<file path="config.mk">
export PLATFORM = ihp-sg13g2
export DESIGN_NAME = weprom_rx_flat
export DESIGN_NICKNAME = d
export VERILOG_FILES = /design/src/rtl/weprom_rx_if.sv /design/src/rtl/weprom_rx.sv /design/src/flat_wrapper.sv
export SDC_FILE = /design/constraint.sdc
export NUM_CORES = 2
export LEC_CHECK = 0
export ABC_AREA = 1
export BUFFER_PORTS_ARGS = -buffer_cell sg13g2_buf_2
export CAP_MARGIN = 0
export CORE_AREA = 18 18 534 794
export DETAILED_ROUTE_END_ITERATION = 7
export DIE_AREA = 0 0 552 812
export HOLD_SLACK_MARGIN = 0.1
export PLACE_DENSITY = 0.68
export SKIP_LAST_GASP = 1
export SYNTH_ARGS = -nofsm -noshare
export SYNTH_HDL_FRONTEND = slang
export SYNTH_SLANG_ARGS = --single-unit
</file>
<file path="constraint.sdc">
create_clock -name clk -period 1.6 [get_ports clk]
set_input_delay 0.16 -clock clk [delete_from_list [all_inputs] [get_ports clk]]
set_output_delay 0.16 -clock clk [all_outputs]
set_load 0.02 [all_outputs]
</file>
<file path="src/rtl/weprom_rx_if.sv">
// Serial link from a weprom sender into weprom_rx: data bit, bit clock and frame envelope.
interface weprom_rx_if;
    logic sda;
    logic sda_clk;
    logic out_vaild;

    modport master (output sda, output sda_clk, output out_vaild);
    modport slave  (input  sda, input  sda_clk, input  out_vaild);
endinterface

</file>
<file path="src/rtl/weprom_rx.sv">
// weprom link receiver: deserialises LSB-first address/data frames into a
// 2**ADDR_W x DATA_W array and flags short or over-long frames.
module weprom_rx #(
    parameter int ADDR_W = 8,
    parameter int DATA_W = 8
) (
    input  logic              clk,
    input  logic              rst,
    weprom_rx_if.slave        link,
    input  logic [ADDR_W-1:0] rd_addr,
    output logic [DATA_W-1:0] rd_data,
    output logic [ADDR_W-1:0] addr_o,
    output logic [DATA_W-1:0] data_o,
    output logic              wr_done,
    output logic              frame_err,
    output logic              busy
);
    localparam int CNT_W = $clog2(ADDR_W + DATA_W) + 1;
    localparam logic [CNT_W-1:0] ADDR_LAST = CNT_W'(ADDR_W - 1);
    localparam logic [CNT_W-1:0] DATA_LAST = CNT_W'(DATA_W - 1);

    localparam logic [2:0] IDLE    = 3'd0;
    localparam logic [2:0] ADDR    = 3'd1;
    localparam logic [2:0] DATA    = 3'd2;
    localparam logic [2:0] DONE    = 3'd3;
    localparam logic [2:0] WAITLOW = 3'd4;

    logic [2:0]        state;
    logic [CNT_W-1:0]  cnt;
    logic [ADDR_W-1:0] addr_sr;
    logic [DATA_W-1:0] data_sr;
    logic              sda_clk_q;
    logic              bit_edge;
    logic [DATA_W-1:0] mem [0:(1<<ADDR_W)-1];

    always_comb begin
        bit_edge  = link.sda_clk & ~sda_clk_q & link.out_vaild;
        busy      = (state != IDLE);
        wr_done   = (state == DONE) & ~rst;
        frame_err = ~rst & ((((state == ADDR) | (state == DATA)) & ~link.out_vaild) |
                            ((state == WAITLOW) & bit_edge));
        rd_data   = mem[rd_addr];
    end

    always_ff @(posedge clk) begin
        if (rst) begin
            state     <= IDLE;
            cnt       <= '0;
            addr_sr   <= '0;
            data_sr   <= '0;
            sda_clk_q <= 1'b0;
            addr_o    <= '0;
            data_o    <= '0;
        end else begin
            sda_clk_q <= link.sda_clk;
            case (state)
                IDLE: begin
                    // An edge coinciding with the envelope rising is already address bit 0.
                    if (link.out_vaild) begin
                        state <= ADDR;
                        cnt   <= '0;
                        if (bit_edge) begin
                            addr_sr <= {link.sda, addr_sr[ADDR_W-1:1]};
                            cnt     <= CNT_W'(1);
                        end
                    end
                end
                ADDR: begin
                    if (!link.out_vaild) begin
                        state   <= IDLE;
                        addr_sr <= '0;
                        data_sr <= '0;
                    end else if (bit_edge) begin
                        addr_sr <= {link.sda, addr_sr[ADDR_W-1:1]};
                        if (cnt == ADDR_LAST) begin
                            state <= DATA;
                            cnt   <= '0;
                        end else begin
                            cnt <= cnt + CNT_W'(1);
                        end
                    end
                end
                DATA: begin
                    if (!link.out_vaild) begin
                        state   <= IDLE;
                        addr_sr <= '0;
                        data_sr <= '0;
                    end else if (bit_edge) begin
                        data_sr <= {link.sda, data_sr[DATA_W-1:1]};
                        if (cnt == DATA_LAST) begin
                            state <= DONE;
                            cnt   <= '0;
                        end else begin
                            cnt <= cnt + CNT_W'(1);
                        end
                    end
                end
                DONE: begin
                    addr_o <= addr_sr;
                    data_o <= data_sr;
                    state  <= link.out_vaild ? WAITLOW : IDLE;
                end
                WAITLOW: begin
                    if (!link.out_vaild) state <= IDLE;
                end
                default: state <= IDLE;
            endcase
        end
    end

    // Target array has no reset; unwritten entries stay undefined.
    always_ff @(posedge clk) begin
        if (!rst && state == DONE) mem[addr_sr] <= data_sr;
    end
endmodule

</file>
<file path="src/flat_wrapper.sv">
// flat-port wrapper written by rule: the top's interface ports become plain ports
module weprom_rx_flat 
#(
    parameter int ADDR_W = 8,
    parameter int DATA_W = 8
)
  (clk, rst, rd_addr, rd_data, addr_o, data_o, wr_done, frame_err, busy, link_sda, link_sda_clk, link_out_vaild);
  weprom_rx_if link_i ();
  input  logic clk;
  input  logic rst;
  input  logic [ADDR_W-1:0] rd_addr;
  output logic [DATA_W-1:0] rd_data;
  output logic [ADDR_W-1:0] addr_o;
  output logic [DATA_W-1:0] data_o;
  output logic wr_done;
  output logic frame_err;
  output logic busy;
  input wire logic [$bits(link_i.sda)-1:0] link_sda;
  input wire logic [$bits(link_i.sda_clk)-1:0] link_sda_clk;
  input wire logic [$bits(link_i.out_vaild)-1:0] link_out_vaild;
  assign link_i.sda = link_sda;
  assign link_i.sda_clk = link_sda_clk;
  assign link_i.out_vaild = link_out_vaild;
  weprom_rx #(.ADDR_W(ADDR_W), .DATA_W(DATA_W)) u_core (.clk(clk), .rst(rst), .link(link_i), .rd_addr(rd_addr), .rd_data(rd_data), .addr_o(addr_o), .data_o(data_o), .wr_done(wr_done), .frame_err(frame_err), .busy(busy));
endmodule
</file>
=== After elaboration in Yosys (flattened, before gate mapping) ===
Memory sizes are Yosys's and may differ from the RTL's.
Cells that the tools add are included.
W data, S select, Z words.

* Register bits: 41
* Bits in writable memories: 2048
* Input bits: 13
* Logic and storage cells: 73
* Memories: 1

{| class="wikitable"
|+ Memory list
! name !! depth !! bits a word !! read ports !! clocked after Yosys merged registers in !! wr ports !! RTL line !! RTL
|-
| u_core.mem || 256 || 8 || 1 || 0 || 1 || weprom_rx.sv:34 || <nowiki>logic [DATA_W-1:0] mem [0:(1<<ADDR_W)-1];</nowiki>
|}

* Add/sub/neg operators: 1
* Equality and inequality tests: 15
* Multiplexer cells: 26
* Bitwise logic cells: 11
* Reductions and logical operators: 12

{| class="wikitable"
|+ Operators with widths
! operator !! count
|-
| $mux W8 || 6
|-
| $mux W3 || 9
|-
| $pmux W8 S3 || 1
|-
| $mux W5 || 4
|-
| $pmux W8 S2 || 1
|-
| $pmux W3 S5 || 1
|-
| $pmux W5 S2 || 1
|-
| $ne A2 B2 Y1 const B || 4
|-
| $and A1 B1 Y1 || 6
|-
| $eq A3 B2 Y1 const B || 2
|-
| $ne A3 B2 Y1 const B || 2
|-
| $ne A3 B3 Y1 const B || 2
|-
| $reduce_and A3 Y1 || 2
|-
| $reduce_and A6 Y1 || 1
|-
| $reduce_bool A3 Y1 || 2
|-
| $add A5 B1 Y5 const B || 1
|-
| $eq A5 B3 Y1 const B || 1
|-
| $ne A2 B1 Y1 const B || 2
|-
| $reduce_and A4 Y1 || 1
|-
| $reduce_bool A2 Y1 || 2
|-
| $eq A3 B1 Y1 const B || 1
|-
| $eq A3 B3 Y1 const B || 1
|-
| $logic_not A3 Y1 || 1
|-
| $mux W1 || 3
|-
| 5 further kinds || 8
|}

=== Logic depth before layout (Yosys ltp) ===
* Depth in word-level cells: 6
* Mapped depth: 17
* Gate-level depth less buffers: 13

=== Worst setup path before layout ===
No wires, ideal clock.

* Path type: flip-flop to flip-flop
* From: reg u_core.state[0]
* To: mem u_core.mem[227][6]
* Data arrival time: 1.393 ns
* Slack: 0.081 ns
* Cell stages (with the launch flop): 18
* Buffers on the path: 7
* Cell sequence: dfrbpq_1 > buf_8 > inv_8 > nor3_2 > buf_8 > inv_8 > nor2_2 > and2_2 > buf_8 > nand2_2 > nor2_2 > buf_8 > buf_16 > nand2_2 > buf_8 > buf_16 > nand2_1 > o21ai_1

* Longest elaborated chain between the ends: 4

{| class="wikitable"
|+ Ends and longest elaborated chain
! element !! RTL line !! RTL
|-
| start, declared || weprom_rx.sv:28 || <nowiki>logic [2:0] state;</nowiki>
|-
| start signal, assigned || weprom_rx.sv:101 || <nowiki>state <= link.out_vaild ? WAITLOW : IDLE;</nowiki>
|-
| $eq A3 B2 Y1 || weprom_rx.sv:113 || <nowiki>if (!rst && state == DONE) mem[addr_sr] <= data_sr;</nowiki>
|-
| $logic_and A1 B1 Y1 || weprom_rx.sv:113 ||
|-
| $mux W1 || weprom_rx.sv:113 ||
|-
| $mux W1 (not written as such) || weprom_rx.sv:113 ||
|-
| end, declared || weprom_rx.sv:34 ||
|}

No other way between the ends.

=== Worst setup path in the final report ===
* From: in rd_addr[2]
* To: out rd_data[4]

* Longest elaborated chain between the ends: 1

{| class="wikitable"
|+ Ends and longest elaborated chain
! element !! RTL line !! RTL
|-
| start, declared || flat_wrapper.sv:11 || <nowiki>input logic [ADDR_W-1:0] rd_addr;</nowiki>
|-
| $mem_v2 Z256 W8 || - ||
|-
| end, declared || flat_wrapper.sv:12 || <nowiki>output logic [DATA_W-1:0] rd_data;</nowiki>
|}

No other way between the ends.

==> reports/metrics.yaml <==
status:
  status: "finished, violations left"
  violations: "negative setup slack"
routing:
  wl_per_cell_um: 28.2
  viasPerCell: 5.82
  routed_wl_mm: 459
  drt_iter0_drc: 6788
  via_count: 94800
  drt.antenna.violating_nets: 0
  drcViolationCount: 0
  drt_pass1_iterations: 5
finish:
  fill_cells: 20800
  stdcell_count: 16300
  synthToLayoutAreaGrowth_pct: 22.8
  final_area_sq_mm: 0.244
  final_util: 0.611
  layout_commonest_cell: "nand2_1"
  nNetsFinal: 16300
  drive_above_1_share: 0.132
  mostFrequentLayoutCells: "2954 x nand2_1, 2269 x o21ai_1, 2089 x tiehi"
timing:
  drv_fanout: 0
  rsz0062_at_grt: "yes"
  max_freq_mhz: 406
  slew-limit-headroom: 0.821
  drv_slew: 0
  hold_violations: 0
  fin_ws_ps: -861
  fin_tns_setup_ps: -29390
  post-route-period-util: 1.54
  hold_ws_ps: 282
  finClkSkew_ps: 13.2
  tightest_slew_ps: 449
  setup_viol: 709
  period_needed_ps: 2460
worst_hold_path:
  hold_path.class: "flop to flop"
  hp-start: "u_core.mem[133][7]$_DFFE_PP_"
  hold_path_depth: 2
  hold_end: "u_core.mem[133][7]$_DFFE_PP_"
critical_path:
  r2r_cells: 12
  end_kind: "primary output"
  reg2reg_to: "u_core.mem[130][4]$_DFFE_PP_"
  cp.required_ps: 1440
  crit_arrival_ps: 2300
  r2r_slack_ps: -110
  cp_max_fo: 8
  worstSetupStartpointType: "input port"
  startpoint: "rd_addr[2]"
  r2r-start: "u_core.state[0]$_SDFFE_PP0P_"
  worstSetupPathType: "input port to primary output"
power_and_ir_drop:
  finalPower_mw: 129
  p_leak_nw: 11300
  power.density_mw_per_mm2: 529
  ir_drop_uv: 32900
place:
  dp_hpwl_mm: 351
  placed_area_sq_mm: 0.222
  dp_cells: 15900
  port_buffers: 39
  gp_congestion: 0.494
  place_ws_ps: -1350
floorplan:
  tapCellCount: 0
  die_w_um: 552
  core_area_sq_mm: 0.399
  fp-row-count: 205
  start_util: 0.497
  ios: 40
  die_h_um: 812
  die_area_sq_mm: 0.448
grt:
  antenna_found_initial: 6
  overflow: 0
  grt_pass1_wl_mm: 670
  grt_max_degree: 9
  grt_usage: 0.127
  grt_pass1_vias: 89900
clock_tree:
  root_buffer: "buf_16"
  h-tree-depth: 6
  cts_sinks: 2089
  cts_buffers: 335
  clock_path_buffers: 4
  clkSlewWorstSetupHoldPaths_ps: 30
  cts_tree: "built"
  worstSkewPairLatency_ps: 450
yosys:
  synth.distinct_cells: 31
  synth_cells: 12400
  syn-mean-instance-area_sq_um: 16.0
  ys_seq_area_frac: 0.515
  syn-cell-area_sq_mm: 0.199
  ys_warn_count: 1
  ys_seq_elements: 2089
flow_run:
  max-cap-violations: 0
## metal layers
| metal | GRT usage | wire [um] |
|---|---|---|
| Metal2 | 0.329 | 243000 |
| Metal3 | 0.186 | 184000 |
| Metal4 | 0.00738 | 32400 |
| Metal5 | 0 | 321 |
## flip-flops by register name (all words and copies together), names as in the netlist
signal and flops:
u_core.data_o 8, u_core.mem 2048, u_core.state 3, u_core.cnt 5, u_core.data_sr 8, u_core.addr_o 8
u_core.sda_clk_q 1, u_core.addr_sr 8
## worst max-delay path by stage
stage | endpoint | slack, ps | cells past startpoint
floorplan | u_core.mem[227][6]$_DFFE_PP_ | 80 | 17
global placement | rd_data[4] | -1150 | 19
detailed placement | rd_data[7] | -1350 | 20
CTS | rd_data[4] | -930 | 12
global route | rd_data[4] | -1090 | 12
finish | rd_data[4] | -860 | 18
## synth_stat cells, drive strengths merged
library cell / number / area (sq um)
tiehi: 1 / 7.26
nor2: 371 / 2710
nand3b: 212 / 2690
nor2b: 15 / 158
nand2: 3251 / 23900
nand3: 1250 / 11300
and2: 10 / 92.5
buf: 1306 / 21200
nand2b: 762 / 6910
nor4: 4 / 65.3
a21o: 14 / 178
o21ai: 2269 / 20600
inv: 430 / 2380
a221oi: 1 / 14.5
a21oi: 351 / 3190
nor3: 90 / 838
dfrbpq: 2089 / 102000
## cells by family (layout without fill, tap and decap cells)
family,Yosys count,count (layout),share of synthesized area
and+or+nand+nor,5965,5965,0.245
DFF,2089,2089,0.515
other,1,2090,0.0000365
buffers and inverters,1736,3520,0.119
AOI/OAI and AO/OA,2635,2635,0.121
## area by class of cell
type	count	area [sq um]	share of cell area
clock buffers	378	17100	0.0703
inverters	430	2400	0.00986
clock inverters	1	5.44	0.0000223
tie cells	2089	15200	0.0622
diodes	1	5.44	0.0000223
flip-flops and latches	2089	102000	0.420
multi-input cells	8600	73500	0.302
repair buffers	2711	33300	0.136
## repair_timing
action	4_1_cts	5_1_grt
hold endpoints to repair	26	0
setup endpoints to repair	1193	1810
hold buffers	6	0
pin swaps	49	72
setup buffers	43	43
resized for setup	315	368
## report_power, final
part,internal [mW],total [mW],switching [mW]
Sequential,71.0,71.0,0.0771
Clock,34.3,51.2,16.9
Combinational,2.48,6.87,4.38
Total,108,129,21.3
## critical path, cell delays in order
cell      delay [ps]
buf_4             90
buf_8            120
buf_8             90
buf_8             90
buf_8             90
buf_8             80
nor2_2            50
nand3b_1          70
nand3b_1         120
nand3_1          110
nand3_1          300
buf_4            160
nand3_1           70
buf_4            130
nand3_1          200
nand3_1          100
nand2_2          140
buf_8            120
Note: power is estimated with default switching activity, not from simulation.
